<file path="config.mk">
export PLATFORM = asap7
export DESIGN_NAME = an_barrett_decoder_pipe_flat
export DESIGN_NICKNAME = d
export VERILOG_FILES = /design/src/rtl/an_barrett_decoder_pipe_pkg.sv /design/src/rtl/an_barrett_decoder_pipe_if.sv /design/src/rtl/an_barrett_decoder_pipe_corr.sv /design/src/rtl/an_barrett_decoder_pipe.sv /design/src/flat_wrapper.sv
export SDC_FILE = /design/constraint.sdc
export NUM_CORES = 1
export LEC_CHECK = 0
export BUFFER_PORTS_ARGS = -buffer_cell BUFx2_ASAP7_75t_R
export CORE_MARGIN = 1
export CORE_UTILIZATION = 30
export CORNER = BC
export CTS_CLUSTER_DIAMETER = 5
export DETAILED_ROUTE_END_ITERATION = 7
export GPL_ROUTABILITY_DRIVEN = 0
export PLACE_DENSITY = 0.56
export SLEW_MARGIN = 40
export SYNTH_ARGS = -nofsm -noshare
export SYNTH_HDL_FRONTEND = slang
export SYNTH_HIERARCHICAL = 1
export SYNTH_MINIMUM_KEEP_SIZE = 0
export SYNTH_SLANG_ARGS = --single-unit
export TNS_END_PERCENT = 1
</file>
<file path="constraint.sdc">
# times in ps, capacitances in fF
create_clock -name clk -period 315 [get_ports clk]
set_input_delay 78.75 -clock clk [delete_from_list [all_inputs] [get_ports clk]]
set_output_delay 78.75 -clock clk [all_outputs]
set_load 10 [all_outputs]
</file>
<file path="src/rtl/an_barrett_decoder_pipe_pkg.sv">
`default_nettype none
// ============================================================================
// Module  : an_barrett_pkg
// Brief   : Derived widths, Barrett constant and result record for the
//           AN-code decoder.
// Revision: 1.0 - initial release
// ============================================================================
package an_barrett_pkg;

    // Result fields are sized for the widest supported configuration; the
    // decoder zero-extends into them and only drives out the low QW/RW bits.
    localparam int AN_QW_MAX = 32;
    localparam int AN_RW_MAX = 32;

    typedef struct packed {
        logic [AN_QW_MAX-1:0] q;
        logic [AN_RW_MAX-1:0] r;
        logic                 err;
    } an_res_t;

    function automatic int an_calc_rw(input int a);
        return $clog2(a);
    endfunction

    function automatic int an_calc_qw(input int w, input int a);
        return $clog2(((longint'(1) << w) - 1) / longint'(a) + 1);
    endfunction

    function automatic int an_calc_k(input int w, input int a);
        return w + an_calc_rw(a);
    endfunction

    function automatic longint an_calc_m(input int w, input int a);
        return (longint'(1) << an_calc_k(w, a)) / longint'(a);
    endfunction

endpackage
`default_nettype wire

</file>
<file path="src/rtl/an_barrett_decoder_pipe_if.sv">
`default_nettype none
// ============================================================================
// Module  : an_barrett_decoder_pipe_if
// Brief   : Codeword-in / result-out valid-ready streams of the decoder.
// Revision: 1.0 - initial release
// ============================================================================
interface an_barrett_decoder_pipe_if #(
    parameter int W = 6,
    parameter int A = 13
);
    localparam int RW = an_barrett_pkg::an_calc_rw(A);
    localparam int QW = an_barrett_pkg::an_calc_qw(W, A);

    logic          in_valid;
    logic          in_ready;
    logic [W-1:0]  in_word;
    logic          out_valid;
    logic          out_ready;
    logic [QW-1:0] out_q;
    logic [RW-1:0] out_r;
    logic          out_err;

    modport master (
        output in_valid, in_word, out_ready,
        input  in_ready, out_valid, out_q, out_r, out_err
    );

    modport slave (
        input  in_valid, in_word, out_ready,
        output in_ready, out_valid, out_q, out_r, out_err
    );

endinterface
`default_nettype wire

</file>
<file path="src/rtl/an_barrett_decoder_pipe_corr.sv">
`default_nettype none
// ============================================================================
// Module  : an_barrett_corr
// Brief   : Single-step Barrett correction: (q_est, r_est) -> (q, r, err).
// Revision: 1.0 - initial release
// ============================================================================
module an_barrett_corr #(
    parameter int A  = 13,
    parameter int QW = 3,
    parameter int RW = 4
) (
    input  logic [QW-1:0] q_est_i,
    input  logic [RW:0]   r_est_i,
    output logic [QW-1:0] q_o,
    output logic [RW-1:0] r_o,
    output logic          err_o
);
    localparam logic [RW:0] c_A = (RW+1)'(A);

    logic          w_over;
    logic [RW:0]   w_r_sub;

    // r_est < 2A always holds, so one subtraction lands in [0, A).
    always_comb begin
        w_over  = (r_est_i >= c_A);
        w_r_sub = r_est_i - c_A;
        q_o     = w_over ? (q_est_i + QW'(1)) : q_est_i;
        r_o     = RW'(w_over ? w_r_sub : r_est_i);
    end

    assign err_o = |r_o;

endmodule
`default_nettype wire

</file>
<file path="src/rtl/an_barrett_decoder_pipe.sv">
`default_nettype none
// ============================================================================
// Module  : an_barrett_decoder_pipe
// Brief   : Three-stage Barrett AN-code decoder with stream handshake and a
//           saturating error counter.
// Revision: 1.0 - initial release
// ============================================================================
module an_barrett_decoder_pipe
    import an_barrett_pkg::*;
#(
    parameter int W     = 6,
    parameter int A     = 13,
    parameter int CNT_W = 8
) (
    input  logic                  clk,
    input  logic                  rst,
    an_barrett_decoder_pipe_if.slave bus,
    input  logic                  cnt_clr,
    output logic [CNT_W-1:0]      err_cnt
);
    localparam int RW = an_calc_rw(A);
    localparam int QW = an_calc_qw(W, A);
    localparam int K  = an_calc_k(W, A);
    localparam int PW = W + K;

    localparam logic [K-1:0]     c_M       = K'(an_calc_m(W, A));
    localparam logic [RW:0]      c_A       = (RW+1)'(A);
    localparam logic [CNT_W-1:0] c_CNT_MAX = '1;

    logic             w_en;
    logic             w_xfer_err;

    logic             s1_v_q, s2_v_q, s3_v_q;
    logic [W-1:0]     s1_x_q;
    logic [PW-1:0]    s1_p_q, s1_p_d;
    logic [QW-1:0]    s2_qe_q, s2_qe_d;
    logic [RW:0]      s2_re_q, s2_re_d;
    logic [RW:0]      w_qa;
    an_res_t          res_q, res_d;
    logic [CNT_W-1:0] err_cnt_q;

    logic [QW-1:0]    w_q;
    logic [RW-1:0]    w_r;
    logic             w_err;
    logic             w_unused;

    // A single enable stalls every stage together, so bubbles stay in place.
    assign w_en          = bus.out_ready | ~s3_v_q;
    assign bus.in_ready  = w_en;
    assign bus.out_valid = s3_v_q;
    assign bus.out_q     = res_q.q[QW-1:0];
    assign bus.out_r     = res_q.r[RW-1:0];
    assign bus.out_err   = res_q.err;
    assign err_cnt       = err_cnt_q;

    // S1: P = x * M as a shift-add over the set bits of the constant.
    always_comb begin
        s1_p_d = '0;
        for (int i = 0; i < K; i++) begin
            if (c_M[i]) begin
                s1_p_d = s1_p_d + (PW'(bus.in_word) << i);
            end
        end
    end

    // S2: only the low RW+1 bits of x - q_est*A matter since r_est < 2A.
    always_comb begin
        s2_qe_d = s1_p_q[K +: QW];
        w_qa    = '0;
        for (int i = 0; i <= RW; i++) begin
            if (c_A[i]) begin
                w_qa = w_qa + ((RW+1)'(s2_qe_d) << i);
            end
        end
        s2_re_d = (RW+1)'(s1_x_q) - w_qa;
    end

    an_barrett_corr #(
        .A  (A),
        .QW (QW),
        .RW (RW)
    ) u_corr (
        .q_est_i (s2_qe_q),
        .r_est_i (s2_re_q),
        .q_o     (w_q),
        .r_o     (w_r),
        .err_o   (w_err)
    );

    always_comb begin
        res_d     = '0;
        res_d.q   = AN_QW_MAX'(w_q);
        res_d.r   = AN_RW_MAX'(w_r);
        res_d.err = w_err;
    end

    always_ff @(posedge clk or posedge rst) begin
        if (rst) begin
            s1_v_q  <= 1'b0;
            s2_v_q  <= 1'b0;
            s3_v_q  <= 1'b0;
            s1_x_q  <= '0;
            s1_p_q  <= '0;
            s2_qe_q <= '0;
            s2_re_q <= '0;
            res_q   <= '0;
        end else if (w_en) begin
            s1_v_q <= bus.in_valid;
            s2_v_q <= s1_v_q;
            s3_v_q <= s2_v_q;
            if (bus.in_valid) begin
                s1_x_q <= bus.in_word;
                s1_p_q <= s1_p_d;
            end
            if (s1_v_q) begin
                s2_qe_q <= s2_qe_d;
                s2_re_q <= s2_re_d;
            end
            if (s2_v_q) begin
                res_q <= res_d;
            end
        end
    end

    assign w_xfer_err = s3_v_q & bus.out_ready & res_q.err;

    // A clear coinciding with a counted transfer leaves that transfer counted.
    always_ff @(posedge clk or posedge rst) begin
        if (rst) begin
            err_cnt_q <= '0;
        end else if (cnt_clr) begin
            err_cnt_q <= w_xfer_err ? CNT_W'(1) : '0;
        end else if (w_xfer_err && (err_cnt_q != c_CNT_MAX)) begin
            err_cnt_q <= err_cnt_q + CNT_W'(1);
        end
    end

    assign w_unused = ^{s1_p_q, res_q};

endmodule
`default_nettype wire

</file>
<file path="src/flat_wrapper.sv">
// flat-port wrapper written by rule: the top's interface ports become plain ports
module an_barrett_decoder_pipe_flat import an_barrett_pkg::*;
#(
    parameter int W     = 6,
    parameter int A     = 13,
    parameter int CNT_W = 8
)
  (clk, rst, cnt_clr, err_cnt, bus_in_valid, bus_in_word, bus_out_ready, bus_in_ready, bus_out_valid, bus_out_q, bus_out_r, bus_out_err);
  an_barrett_decoder_pipe_if #(.W(W), .A(A)) bus_i ();
  input  logic clk;
  input  logic rst;
  input  logic cnt_clr;
  output logic [CNT_W-1:0] err_cnt;
  input wire logic [$bits(bus_i.in_valid)-1:0] bus_in_valid;
  input wire logic [$bits(bus_i.in_word)-1:0] bus_in_word;
  input wire logic [$bits(bus_i.out_ready)-1:0] bus_out_ready;
  output wire logic [$bits(bus_i.in_ready)-1:0] bus_in_ready;
  output wire logic [$bits(bus_i.out_valid)-1:0] bus_out_valid;
  output wire logic [$bits(bus_i.out_q)-1:0] bus_out_q;
  output wire logic [$bits(bus_i.out_r)-1:0] bus_out_r;
  output wire logic [$bits(bus_i.out_err)-1:0] bus_out_err;
  assign bus_i.in_valid = bus_in_valid;
  assign bus_i.in_word = bus_in_word;
  assign bus_i.out_ready = bus_out_ready;
  assign bus_in_ready = bus_i.in_ready;
  assign bus_out_valid = bus_i.out_valid;
  assign bus_out_q = bus_i.out_q;
  assign bus_out_r = bus_i.out_r;
  assign bus_out_err = bus_i.out_err;
  an_barrett_decoder_pipe #(.W(W), .A(A), .CNT_W(CNT_W)) u_core (.clk(clk), .rst(rst), .bus(bus_i), .cnt_clr(cnt_clr), .err_cnt(err_cnt));
endmodule
</file>
==> Yosys cells after proc, flatten, opt, wreduce, memory -nomap -nowiden <==
Cells that the tools add are included.
{ "word_totals": {"word_cells": 37, "out_inout_bits": 18, "latchBits": 0, "regBits": 45, "rom_bits": 0, "ramBits": 0, "n_memories": 0, "inputBits": 11} }
{ "op_classes": {"div_mod_pow": 0, "addsub": 9, "order_cmp": 1, "reduce_logical": 6, "n_eq_ne": 1, "n_bitwise": 4, "shift": 0, "n_mul": 0, "n_mux": 5} }
{ "op_table": {"columns": ["op", "count"], "rows": [
  ["8-bit 2-to-1 mux", 2],
  ["13-bit by 12-bit adder with 13-bit output", 1],
  ["9-bit by 9-bit adder with 10-bit output", 1],
  ["7-bit by 8-bit adder with 9-bit output", 1],
  ["8-bit by 1-bit adder with 8-bit output, second input constant", 1],
  ["8-bit inequality test, second input constant", 1],
  ["2-bit AND reduction", 3],
  ["3-bit by 5-bit adder with 5-bit output", 1],
  ["5-bit adder", 1],
  ["5-bit by 4-bit greater-or-equal comparator with 1-bit output, second input constant", 1],
  ["5-bit subtractor", 1],
  ["4-bit 2-to-1 mux", 1],
  ["4-bit OR reduction", 1],
  ["4-bit subtractor, second input constant", 1],
  ["3-bit by 1-bit adder with 3-bit output, second input constant", 1],
  ["3-bit 2-to-1 mux", 1],
  ["1-bit AND", 2],
  ["2-bit nonzero test", 1],
  ["1-bit logical AND", 1],
  ["1-bit 2-to-1 mux", 1],
  ["1-bit NOT", 1],
  ["1-bit bitwise OR", 1]
]} }

==> Longest topological paths before layout <==
Gate-level depths: netlist of run 1.
{ "logic_depth": {"depth_word": 5, "ltp_mapped": 9, "depth_no_buf": 8} }

==> By module <==
Netlist of run 1, hierarchy kept.
{ "modules_own_cells": {"columns": ["module", "area_each_um2", "n_inst", "cells_each", "seq_area_each_um2"], "rows": [
  ["an_barrett_decoder_pipe", 33.315, 1, 234, 13.268],
  ["an_barrett_corr", 2.566, 1, 26, 0.000]
]} }

==> Worst setup path after synthesis of run 1 <==
OpenSTA, ideal clock, no wires.
{ "synth_path": {"path_type": "input-to-reg", "start": "input bus_in_word[4]", "end": "register u_core.s1_p_q[12]", "required_ps": 300.3, "setup_time_ps": 14.7, "n_path_buf": 0, "arrival_ps": 276.0, "stages": 7, "slack_ps": 24.2, "path_cell_list": "INVx1 -> FAx1 -> AND2x2 -> OA211x2 -> OA31x2 -> AND4x1 -> AO21x1"} }
{ "synth_via": {"elab_chain_len": 3} }
{ "synth_rtl": {"columns": ["element", "line_no", "rtl"], "rows": [
  ["start, declared", "flat_wrapper.sv:15", "input wire logic [$bits(bus_i.in_word)-1:0] bus_in_word;"],
  ["7-bit by 8-bit adder with 9-bit output", "an_barrett_decoder_pipe.sv:61", "s1_p_d = s1_p_d + (PW'(bus.in_word) << i);"],
  ["9-bit by 9-bit adder with 10-bit output", "an_barrett_decoder_pipe.sv:61", null],
  ["13-bit by 12-bit adder with 13-bit output *", "an_barrett_decoder_pipe.sv:61", null],
  ["end signal, assigned", "an_barrett_decoder_pipe.sv:113", "s1_p_q <= s1_p_d;"],
  ["end, declared", "an_barrett_decoder_pipe.sv:35", "logic [PW-1:0] s1_p_q, s1_p_d;"]
]} }
Mark *: on every way between the ends. The rest lies on a longest branch, timed or not.
A chain may end at the register's enable or synchronous reset.

==> Worst setup path after layout of run 1 <==
Ends and elaborated chain as after synthesis.

==> impl_summary.log, run 1 <==
INFO  metric timing.critical_path.from_type = input port
INFO  metric cts_made_buffers = 5
INFO  metric grt_max_degree = 36
INFO  metric crit_slowest_cell = FAx1_ASAP7_75t_R
INFO  metric clockBufferDepth = 2
INFO  metric die_area = 167.3 µm²
INFO  metric peakVddDrop = 8602 µV
INFO  metric grt_setup_unrepaired = false
INFO  metric combPwrFrac = 0.572
INFO  metric power.clock.fraction = 0.139
INFO  metric cts_repair_resize_count = 0
INFO  metric avgRoutedWirePerCell = 1.426 µm
INFO  metric summed_negative_setup_slack_over_all_endpoints = 0 ps
INFO  metric synth.cell_area = 35.88 µm²
INFO  metric first_iter_violations = 37
INFO  metric finish.cell_count_without_fillers = 406
INFO  metric worstPathBufferInverterCount = 2
INFO  metric fillCellCount = 581
INFO  metric initial_utilization = 0.3046
INFO  metric postCtsHoldBufs = 0
INFO  metric timing.critical_path.fanout_max = 6
INFO  metric fin_hold_ws = 36.74 ps
INFO  metric final-setup-viol-count = 0
INFO  metric switching_share = 0.4114
INFO  metric buffer_ports.inserted = 28
INFO  metric boundaryPins = 29
INFO  metric dpl.hpwl = 458 µm
INFO  metric grt_pass1_vias = 2217
INFO  metric synth_cells = 260
INFO  metric drt_drc_violations_left = 0
INFO  metric clock_sinks = 35
INFO  metric gr-usage-all-layers = 0.04487
INFO  metric placement_rows = 40
INFO  metric core_area = 117.8 µm²
INFO  metric synthToLayoutAreaGrowth = 18.00%
INFO  metric place.detailed.instances = 398
INFO  metric timing.critical_path.to_type = flop
INFO  metric synth.distinct_cells = 41
INFO  metric worstPathRequired = 342 ps
INFO  metric crit_path_cell_trace = BUFx2 > INVx1 > FAx1 > AND2x2 > OA211x2 > OA31x2 > AND4x1 > AO21x1
INFO  metric synth-seq-area-share = 0.3698
INFO  metric timing.clock.skew = 2.687 ps
INFO  metric ys.flop_type = DFFASRHQNx1_ASAP7_75t_R
INFO  metric grt_overflow = 0
INFO  metric initial_drt_pass_iterations = 3
INFO  metric average_via_count_per_standard_cell = 5.667
INFO  metric timing_worst_setup_path_type = in2reg
INFO  metric final_max_slew_viol_count = 0
INFO  metric worst_hold_path.num_cells = 1
INFO  metric worst-path-stages = 8
INFO  metric die_height = 12.94 µm
INFO  metric cts.reportedPaths.clkPinSlew = 17 ps
INFO  metric route.vias.total = 2301
INFO  metric antenna_cells = 0
INFO  metric switchingPower = 395.0 µW
INFO  metric clock_tree_from_tritoncts = built
INFO  metric critPathArrivalTime = 291 ps
INFO  metric total_nets_final = 342
INFO  metric cpLargestDelayFamily = compound AO/OA/AOI/OAI gates
INFO  metric postCtsSetupBuffers = 0
INFO  metric internal-power = 565.1 µW
INFO  metric leakage = 0.02198 µW
INFO  metric min_period_over_period = 0.8378
INFO  metric layout-drive-gt1-share = 0.3558
INFO  metric critPathMaxStageDelay = 61 ps
INFO  metric htree_levels = 2
INFO  metric postSynth.asyncResetShare = 1.000
INFO  metric seqPwrFrac = 0.288
INFO  metric synthesis.yosys.warnings = 34
INFO  metric worst_hold_path_type = reg2reg
INFO  metric synth_area_per_cell = 0.1380 µm²
INFO  metric synth-seq-cells = 35
INFO  metric grt_pass1_wl = 994 µm
INFO  metric root_buffer = BUFx4_ASAP7_75t_R
INFO  metric layout_common_cells = INVx1_ASAP7_75t_R (38), DFFASRHQNx1_ASAP7_75t_R (35), TIEHIx1_ASAP7_75t_R (35)
INFO  metric min_period = 263.9 ps
INFO  metric drtAntennaViolNets = 0
INFO  metric status = complete, no violations
INFO  metric detail_route.wirelength = 579 µm
INFO  metric pwrdens = 22680 mW/mm²
INFO  metric slew_headroom = 0.7528
INFO  metric clock_latency = 42 ps
INFO  metric drv.max_cap_violation_count = 0
INFO  metric floorplan.die.width = 12.94 µm
INFO  metric max_clock_freq = 3.789 GHz
INFO  metric worstMarginPinSlew = 79.11 ps
INFO  metric final-hold-violation-count = 0
INFO  metric layout.cells.most_common = INVx1_ASAP7_75t_R
INFO  metric r2r_cells = 8
[path summary, 6_finish.rpt]
kind / startpoint / end / slack (ps)
max: bus_in_word[4] / u_core/s1_p_q[12]$_DFFE_PP0P_ / 51
min: u_core/s2_v_q$_DFFE_PP0P_ / u_core/bus.out_valid$_DFFE_PP0P_ / 37
max reg2reg: u_core/s1_p_q[10]$_DFFE_PP0P_ / u_core/s2_re_q[4]$_DFFE_PP0P_ / 73
min reg2reg: u_core/s2_v_q$_DFFE_PP0P_ / u_core/bus.out_valid$_DFFE_PP0P_ / 37
max in group asynchronous: rst / u_core/s1_x_q[1]$_DFFE_PP0P_ / 233
min in group asynchronous: rst / u_core/err_cnt[1]$_DFFE_PP0P_ / 62
[sequential cells by signal, summed over array words and instances, names as in the netlist]
register and cells:
u_core/bus.out_r 4, u_core/bus.out_q 3, u_core/bus.out_valid 1, u_core/s2_re_q 5, u_core/s1_p_q 3, u_core/s2_qe_q 3, u_core/s1_v_q 1, u_core/err_cnt 8
u_core/s2_v_q 1, u_core/bus.out_err 1, u_core/s1_x_q 5
[cell type report]
type / instances / area (µm²) / area share
Clock buffer: 7 / 0.9185 / 0.02169
Clock inverter: 1 / 0.07290 / 0.001722
Inverter: 42 / 1.925 / 0.04545
Multi-Input combinational cell: 173 / 19.81 / 0.4680
Sequential cell: 35 / 13.27 / 0.3134
Tap cell: 80 / 2.333 / 0.05510
Tie cell: 35 / 1.531 / 0.03616
Timing Repair Buffer: 33 / 2.479 / 0.05854
[Yosys cell counts (2+ instances only)]
cell type | count | share of area
NOR2x1_ASAP7_75t_R | 11 | 0.027
DFFASRHQNx1_ASAP7_75t_R | 35 | 0.37
AOI211x1_ASAP7_75t_R | 2 | 0.0098
OA31x2_ASAP7_75t_R | 2 | 0.012
FAx1_ASAP7_75t_R | 6 | 0.034
AND2x2_ASAP7_75t_R | 11 | 0.027
XOR2x1_ASAP7_75t_R | 2 | 0.0098
NAND2x1_ASAP7_75t_R | 25 | 0.061
AOI221x1_ASAP7_75t_R | 3 | 0.017
AOI21x1_ASAP7_75t_R | 2 | 0.0065
AO221x1_ASAP7_75t_R | 3 | 0.012
OAI21x1_ASAP7_75t_R | 2 | 0.0065
OR2x2_ASAP7_75t_R | 6 | 0.015
XNOR2x1_ASAP7_75t_R | 5 | 0.024
INVx2_ASAP7_75t_R | 3 | 0.0049
AND4x1_ASAP7_75t_R | 2 | 0.0057
MAJx2_ASAP7_75t_R | 2 | 0.0073
OR5x1_ASAP7_75t_R | 2 | 0.0065
XNOR2x2_ASAP7_75t_R | 8 | 0.036
BUFx2_ASAP7_75t_R | 5 | 0.010
OA211x2_ASAP7_75t_R | 5 | 0.016
XOR2x2_ASAP7_75t_R | 6 | 0.027
OR3x1_ASAP7_75t_R | 8 | 0.020
OA21x2_ASAP7_75t_R | 24 | 0.068
AND4x2_ASAP7_75t_R | 2 | 0.0065
BUFx3_ASAP7_75t_R | 2 | 0.0049
AO21x1_ASAP7_75t_R | 13 | 0.032
OR4x1_ASAP7_75t_R | 4 | 0.011
INVx1_ASAP7_75t_R | 38 | 0.046
AND3x1_ASAP7_75t_R | 9 | 0.022
BUFx6f_ASAP7_75t_R | 2 | 0.0081
[power groups by stage]
| stage | sequential, µW | combinational [µW] | clock, µW |
|---|---|---|---|
| after floorplan | 270 | 511 | 0 |
| after global placement | 281 | 550 | 0 |
| after detailed placement | 282 | 552 | 0 |
| after CTS | 278 | 553 | 137 |
| after global routing | 281 | 574 | 142 |
| final | 277 | 550 | 134 |
[metrics by stage]
| stage | util | cell area, µm² | total power (µW) | setup WS, ps |
|---|---|---|---|---|
| 4_1_cts | 0.3594 | 42.34 | 967.7 | 52.86 |
| 6_report | 0.3594 | 42.34 | 960.1 | 51.08 |
| 5_1_grt | 0.3594 | 42.34 | 996.5 | 45.70 |
| 2_1_floorplan | - | 37.37 | 781.4 | 24.21 |
| 3_3_place_gp | 0.3510 | 41.35 | 830.7 | 13.53 |
| 3_5_place_dp | 0.3510 | 41.35 | 834.3 | 9.651 |
[routing by layer]
| layer | routed length, µm | vias to the layer above | global-route usage |
|---|---|---|---|
| M1 | - | 927 | - |
| M2 | 237 | 1284 | 0.1011 |
| M3 | 284 | 75 | 0.08947 |
| M4 | 43 | 15 | 0.01603 |
| M5 | 13 | 0 | 0.01335 |
| M6 | 0 | 0 | 0 |
| M7 | 0 | - | 0 |
[kinds of logic after synthesis]
family / Yosys count / share of synthesized area
DFF: 35 / 0.3698
buffers and inverters: 51 / 0.07680
other: 1 / 0.001219
and+or+nand+nor: 85 / 0.2194
xor gates and xnor gates: 21 / 0.09671
AOI/OAI and AO/OA: 59 / 0.1946
adders and majority gates: 8 / 0.04145
(Power assumes the default switching activity.)
==> inputs of run 2 (changes only) <==
Settings changed: ABC_AREA from default to 1, PLACE_DENSITY 0.56 to 0.58.
Clock period 315 ps to 240 ps, I/O delays scaled along.
==> run 2 against run 1 <==
Largest power group unchanged. Sequential share of layout area is 1.1 points lower. Final cell count rose by 6.4%. Via count decreased by 5.6%. Count of clock-buffer cells in the layout increased by 1. Highest routed layer unchanged. Setup slack got worse by 40 ps. Non-clock buffer count is 15 higher. Register-to-register slack worse by 62 ps. Synthesized area shrank 0.85%. Critical path depth stayed put. Largest cell class unchanged. Hold slack worse by 9.0 ps. Clock power is 21% higher. Die area shrank 0.73%.
==> impl_summary.log, run 2 <==
INFO  metric clock_sinks = 35
INFO  metric slew_headroom = 0.6917
INFO  metric postSynth.asyncResetShare = 1.000
INFO  metric peakVddDrop = 13590 µV
INFO  metric avgRoutedWirePerCell = 1.194 µm
INFO  metric synthesis.yosys.warnings = 34
INFO  metric initial_utilization = 0.3035
INFO  metric postCtsSetupBuffers = 0
INFO  metric final-setup-viol-count = 0
INFO  metric synth_top_cells_by_count = INVx1_ASAP7_75t_R (46), DFFASRHQNx1_ASAP7_75t_R (35), NOR2x1_ASAP7_75t_R (35)
INFO  metric synth-seq-area-share = 0.3730
INFO  metric ys.flop_type = DFFASRHQNx1_ASAP7_75t_R
INFO  metric layout.cells.most_common = INVx1_ASAP7_75t_R
INFO  metric dpl.hpwl = 434.5 µm
INFO  metric final_max_slew_viol_count = 0
INFO  metric detail_route.wirelength = 516 µm
INFO  metric timing.critical_path.from_type = flop
INFO  metric final-hold-violation-count = 0
INFO  metric first_iter_violations = 28
INFO  metric synth_area_per_cell = 0.1322 µm²
INFO  metric r2r_end = u_core/s2_re_q[4]$_DFFE_PP0P_
INFO  metric worst_hold_path_type = in2reg
INFO  metric boundaryPins = 29
INFO  metric timing.critical_path.fanout_max = 6
INFO  metric reg2reg_from = u_core/s1_p_q[10]$_DFFE_PP0P_
INFO  metric initial_drt_pass_iterations = 2
INFO  metric grt_pass1_wl = 924 µm
INFO  metric antenna_cells = 0
INFO  metric die_height = 12.89 µm
INFO  metric timing_worst_setup_path_type = reg2reg
INFO  metric yosysTopAreaCell = DFFASRHQNx1_ASAP7_75t_R
INFO  metric min_period_over_period = 0.9539
INFO  metric fin_total_pwr = 1323 µW
INFO  metric place_worst_setup_slack = -20.04 ps
INFO  metric buffer_ports.inserted = 28
INFO  metric placement_rows = 40
INFO  metric status = complete, no violations
INFO  metric clockBufferDepth = 2
INFO  metric grt_overflow = 0
INFO  metric route.vias.total = 2173
INFO  metric fin_hold_ws = 27.70 ps
INFO  metric grt_setup_unrepaired = false
INFO  metric cts_made_buffers = 5
INFO  metric drv.max_cap_violation_count = 0
INFO  metric fillCellCount = 613
INFO  metric drt_drc_violations_left = 0
INFO  metric gr-usage-all-layers = 0.04176
INFO  metric setup_ws_final = 11.07 ps
INFO  metric grt_max_degree = 23
INFO  metric cts.reportedPaths.clkPinSlew = 16 ps
INFO  metric grt_pass1_vias = 2096
INFO  metric min_period = 228.9 ps
INFO  metric post-synth-top-area-fraction = 0.3730
INFO  metric core_area = 117.2 µm²
INFO  metric place.detailed.instances = 424
INFO  metric root_buffer = BUFx4_ASAP7_75t_R
INFO  metric synth-seq-cells = 35
INFO  metric floorplan.die.width = 12.89 µm
INFO  metric timing.hold.worst.start = cnt_clr
INFO  metric pwrdens = 30190 mW/mm²
INFO  metric total_nets_final = 368
INFO  metric clock_tree_from_tritoncts = built
INFO  metric leakage = 0.02200 µW
INFO  metric worst_hold_path.num_cells = 2
INFO  metric layout_common_cells = INVx1_ASAP7_75t_R (44), NOR2x1_ASAP7_75t_R (35), DFFASRHQNx1_ASAP7_75t_R (35), TIEHIx1_ASAP7_75t_R (35), AO21x1_ASAP7_75t_R (30)
INFO  metric worstPathRequired = 267 ps
INFO  metric htree_levels = 2
INFO  metric max_reg_flops = 8
INFO  metric synth_cells = 269
INFO  metric synth.distinct_cells = 26
INFO  metric synthToLayoutAreaGrowth = 23.20%
INFO  metric r2r_cells = 8
INFO  metric finish.cell_count_without_fillers = 432
INFO  metric postCtsHoldBufs = 0
INFO  metric die_area = 166.1 µm²
INFO  metric cts_repair_resize_count = 0
INFO  metric worst-r2r-setup-slack = 11 ps
INFO  metric worst_hold_path.endpoint = u_core/err_cnt[7]$_DFFE_PP0P_
INFO  metric timing.clock.skew = 2.445 ps
INFO  metric synth_top_cells_by_area = DFFASRHQNx1_ASAP7_75t_R (37%), NOR2x1_ASAP7_75t_R (8.6%), AO21x1_ASAP7_75t_R (7.4%)
INFO  metric drtAntennaViolNets = 0
INFO  metric critPathArrivalTime = 256 ps
INFO  metric worstMarginPinSlew = 98.67 ps
INFO  metric average_via_count_per_standard_cell = 5.030
INFO  metric synth.cell_area = 35.58 µm²
INFO  metric post-synth-top-count-cell = INVx1_ASAP7_75t_R
INFO  metric clock_latency = 41 ps
INFO  metric timing.critical_path.to_type = flop
INFO  metric max_clock_freq = 4.368 GHz
INFO  metric layout-drive-gt1-share = 0.2841
-- run 2: cell count changes after synthesis, sizes merged, moves of 7 or more --
cell,change
OA21,-23
NOR2,+28
INV,+12
XOR2,+8
OAI21,+16
AOI21,+10
XNOR2,-7
OR3,-8
AO21,+17
-- run 2: logic make-up after synthesis --
kind of cell,after synthesis,synth area share
compound gates,61,0.1750
xor+xnor,22,0.1016
fa+ha+maj,7,0.03811
buf+inv,61,0.08893
flops,35,0.3730
other cells,1,0.001230
simple gates,82,0.2221
-- run 2: cell type report --
| type | count | area [µm²] | area share |
|---|---|---|---|
| clock buffers | 8 | 0.9331 | 0.02129 |
| inverters | 54 | 2.624 | 0.05988 |
| multi-input cells | 172 | 19.23 | 0.4388 |
| flip-flops and latches | 35 | 13.27 | 0.3027 |
| well taps | 80 | 2.333 | 0.05323 |
| tie cells | 35 | 1.531 | 0.03493 |
| repair buffers | 48 | 3.907 | 0.08915 |
-- run 2: worst max path at each step --
stage / from / slack, ps / to / depth (start not counted)
6_report: u_core/s1_p_q[10]$_DFFE_PP0P_ / 11 / u_core/s2_re_q[4]$_DFFE_PP0P_ / 8
5_1_grt: u_core/s1_p_q[10]$_DFFE_PP0P_ / 2 / u_core/s2_re_q[4]$_DFFE_PP0P_ / 8
4_1_cts: u_core/s1_p_q[10]$_DFFE_PP0P_ / 9 / u_core/s2_re_q[4]$_DFFE_PP0P_ / 8
3_5_place_dp: bus_in_word[4] / -20 / u_core/s1_p_q[11]$_DFFE_PP0P_ / 10
3_3_place_gp: bus_in_word[4] / -18 / u_core/s1_p_q[11]$_DFFE_PP0P_ / 10
2_1_floorplan: bus_in_word[5] / -6 / u_core/s1_p_q[11]$_DFFE_PP0P_ / 10
-- run 2: per-layer routing --
layer | share of wire | vias up | wire length (µm) | global-route usage
M2 | 0.42 | 1179 | 217 | 0.09785
M3 | 0.48 | 59 | 247 | 0.07984
M1 | - | 923 | - | -
M6 | 0 | 0 | 0 | 0
M4 | 0.076 | 12 | 39 | 0.01467
M7 | 0 | - | 0 | 0
M5 | 0.023 | 0 | 12 | 0.01267
-- run 2: critical path, stage by stage, from the launching register on --
cell	delay, ps
DFFASRHQNx1_ASAP7_75t_R	58
INVx1_ASAP7_75t_R	18
NAND2x1_ASAP7_75t_R	13
FAx1_ASAP7_75t_R	24
FAx1_ASAP7_75t_R	26
NOR2x1_ASAP7_75t_R	12
XNOR2x2_ASAP7_75t_R	26
XOR2x2_ASAP7_75t_R	23
AO21x1_ASAP7_75t_R	13
-- run 2: where the power goes --
| part | switching, µW | internal, µW | leakage (µW) |
|---|---|---|---|
| sequential | 60.7 | 296 | 0.00393 |
| combinational | 450 | 354 | 0.0173 |
| clock | 69.9 | 92.3 | 0.000728 |
-- run 2: stage by stage --
step | TNS, ps | area [µm²] | util
after floorplan | -10.36 | 37.43 | -
after global placement | -50.88 | 42.89 | 0.3659
after detailed placement | -56.61 | 42.89 | 0.3659
after CTS | 0 | 43.83 | 0.3739
after global routing | 0 | 43.83 | 0.3739
final | 0 | 43.83 | 0.3739
==> inputs of run 3 (changes only) <==
Settings changed: CORE_UTILIZATION 30 to 45, PLACE_DENSITY 0.58 to 0.76.
==> run 3 against run 2 <==
Clock skew up 1.3 ps. First-iteration DRC count down 29%. Global-route usage up 1.4 points. Critical path type unchanged. Flip-flop and latch count unchanged. Clock power down 10%. Largest power group unchanged. Via count down 0.18%. Setup slack worse by 2.1 ps. Register-to-register slack worse by 2 ps.
==> impl_summary.log, run 3 (same netlist as run 2, synthesis figures left out) <==
INFO  metric initial_drt_pass_iterations = 2
INFO  metric cpLargestDelayFamily = flip-flops
INFO  metric max_reg_flops = 8
INFO  metric htree_levels = 2
INFO  metric crit_path_cell_trace = INVx1 > NAND2x1 > FAx1 > FAx1 > NOR2x1 > XNOR2x2 > XOR2x2 > AO21x1
INFO  metric placement.cell_area = 42.14 µm²
INFO  metric cp_common_cell = FAx1_ASAP7_75t_R
INFO  metric buffer_ports.inserted = 28
INFO  metric die_height = 10.89 µm
INFO  metric grt_setup_unrepaired = false
INFO  metric seqPwrFrac = 0.274
INFO  metric grt_max_degree = 36
INFO  metric detail_route.wirelength = 500 µm
INFO  metric worstPathBufferInverterCount = 1
INFO  metric timing.critical_path.from_type = flop
INFO  metric pwrdens = 30380 mW/mm²
INFO  metric average_via_count_per_standard_cell = 5.252
INFO  metric final-setup-viol-count = 0
INFO  metric floorplan.die.width = 10.89 µm
INFO  metric postCtsSetupBuffers = 0
INFO  metric worst_hold_path_type = in2reg
INFO  metric status = complete, no violations
INFO  metric layout-drive-gt1-share = 0.2779
INFO  metric timing_worst_setup_path_type = reg2reg
INFO  metric peakVddDrop = 7848 µV
INFO  metric timing.critical_path.fanout_max = 6
INFO  metric cts_repair_resize_count = 0
INFO  metric total_nets_final = 366
INFO  metric first_iter_violations = 20
INFO  metric layout_common_cells = INVx1_ASAP7_75t_R (44), NOR2x1_ASAP7_75t_R (35), DFFASRHQNx1_ASAP7_75t_R (35), TIEHIx1_ASAP7_75t_R (35), BUFx2_ASAP7_75t_R (33)
INFO  metric final_max_slew_viol_count = 0
INFO  metric leakage = 0.02159 µW
INFO  metric critPathArrivalTime = 256 ps
INFO  metric synthToLayoutAreaGrowth = 20.62%
INFO  metric power.clock.fraction = 0.111
INFO  metric combPwrFrac = 0.614
INFO  metric clock_latency = 38 ps
INFO  metric switchingPower = 583.5 µW
INFO  metric seq_area = 13.27 µm²
INFO  metric clock_tree_from_tritoncts = built
INFO  metric max_clock_freq = 4.329 GHz
INFO  metric min_period_over_period = 0.9625
INFO  metric grt_overflow = 0
INFO  metric grt_pass1_wl = 902 µm
INFO  metric gr-usage-all-layers = 0.05626
INFO  metric utilization = 0.5608
INFO  metric placement_rows = 32
INFO  metric summed_negative_setup_slack_over_all_endpoints = 0 ps
INFO  metric fillCellCount = 449
INFO  metric layout.cells.most_common = INVx1_ASAP7_75t_R
INFO  metric dpl.hpwl = 422.4 µm
INFO  metric cts.reportedPaths.clkPinSlew = 24 ps
INFO  metric antenna_cells = 0
INFO  metric core_area = 76.52 µm²
INFO  metric drt_drc_violations_left = 0
INFO  metric area_used_by_multi_input_combinational_logic = 19.23 µm²
INFO  metric drtAntennaViolNets = 0
INFO  metric root_buffer = BUFx2_ASAP7_75t_R
INFO  metric internal-power = 720.1 µW
INFO  metric grt_pass1_vias = 2125
INFO  metric clock_sinks = 35
INFO  metric slew_headroom = 0.6988
INFO  metric final-hold-violation-count = 0
INFO  metric timing.clock.skew = 3.765 ps
INFO  metric worstPathRequired = 265 ps
INFO  metric min_period = 231.0 ps
INFO  metric drv.max_cap_violation_count = 0
INFO  metric switching_share = 0.4476
INFO  metric critPathMaxStageDelay = 61 ps
INFO  metric avgRoutedWirePerCell = 1.211 µm
INFO  metric die_area = 118.6 µm²
INFO  metric postCtsHoldBufs = 0
INFO  metric cts_made_buffers = 5
INFO  metric worstMarginPinSlew = 96.38 ps
INFO  metric route.vias.total = 2169
INFO  metric initial_utilization = 0.4649
INFO  metric post-route-cell-area = 42.91 µm²
INFO  metric clockBufferDepth = 2
INFO  metric timing.critical_path.to_type = flop
INFO  metric crit_slowest_cell = DFFASRHQNx1_ASAP7_75t_R
INFO  metric boundaryPins = 29
[run 3: changes by cell type in the layout (fill, tap and decap cells not counted)]
cell / delta
BUFx12_ASAP7_75t_R: +1
BUFx2_ASAP7_75t_R: +4
BUFx4_ASAP7_75t_R: -5
BUFx6f_ASAP7_75t_R: -2
BUFx8_ASAP7_75t_R: -1
[run 3: final timing paths]
path                                               start                             to  slack (ps)  cells past startpoint
setup / recovery           u_core/s1_p_q[10]$_DFFE_PP0P_  u_core/s2_re_q[4]$_DFFE_PP0P_           9                      8
hold / removal                                   cnt_clr  u_core/err_cnt[7]$_DFFE_PP0P_          29                      2
setup reg to reg           u_core/s1_p_q[10]$_DFFE_PP0P_  u_core/s2_re_q[4]$_DFFE_PP0P_           9                      8
hold reg to reg            u_core/err_cnt[3]$_DFFE_PP0P_  u_core/err_cnt[3]$_DFFE_PP0P_          38                      1
max in group asynchronous                            rst  u_core/s2_re_q[1]$_DFFE_PP0P_         171                      3
min in group asynchronous                            rst  u_core/err_cnt[1]$_DFFE_PP0P_          40                      3
[run 3: metrics by stage]
step | hold WS [ps] | power (µW) | setup slack, ps | instances
3_5_place_dp | 38.05 | 1170 | -21.15 | 406
6_report | 29.04 | 1304 | 8.990 | 413
3_3_place_gp | 37.94 | 1161 | -16.87 | 406
4_1_cts | 28.58 | 1312 | 7.785 | 413
5_1_grt | 27.11 | 1352 | 1.175 | 413
2_1_floorplan | 36.96 | 1064 | -6.046 | 303
[run 3: metal layers]
| metal | up-vias | part of all wire | wire length [µm] | GRT usage |
|---|---|---|---|---|
| M7 | - | 0 | 0 | 0 |
| M6 | 0 | 0 | 0 | 0 |
| M5 | 0 | 0.020 | 10 | 0.01597 |
| M4 | 11 | 0.058 | 29 | 0.01605 |
| M3 | 75 | 0.52 | 261 | 0.1150 |
| M2 | 1167 | 0.40 | 199 | 0.1265 |
| M1 | 916 | - | - | - |
[run 3: final cells by class]
cell class	count	share of cell area
clock buffer	7	0.01801
inverter	54	0.06116
multi-input combinational	172	0.4482
sequential	35	0.3092
tap	64	0.04349
tie	35	0.03568
timing repair buffer	46	0.08427
[run 3: power groups by stage]
stage / clock (µW) / combinational [µW] / sequential (µW)
2_1_floorplan: 0 / 709 / 355
3_3_place_gp: 0 / 798 / 363
3_5_place_dp: 0 / 805 / 365
4_1_cts: 147 / 806 / 359
5_1_grt: 152 / 837 / 363
6_report: 145 / 801 / 358
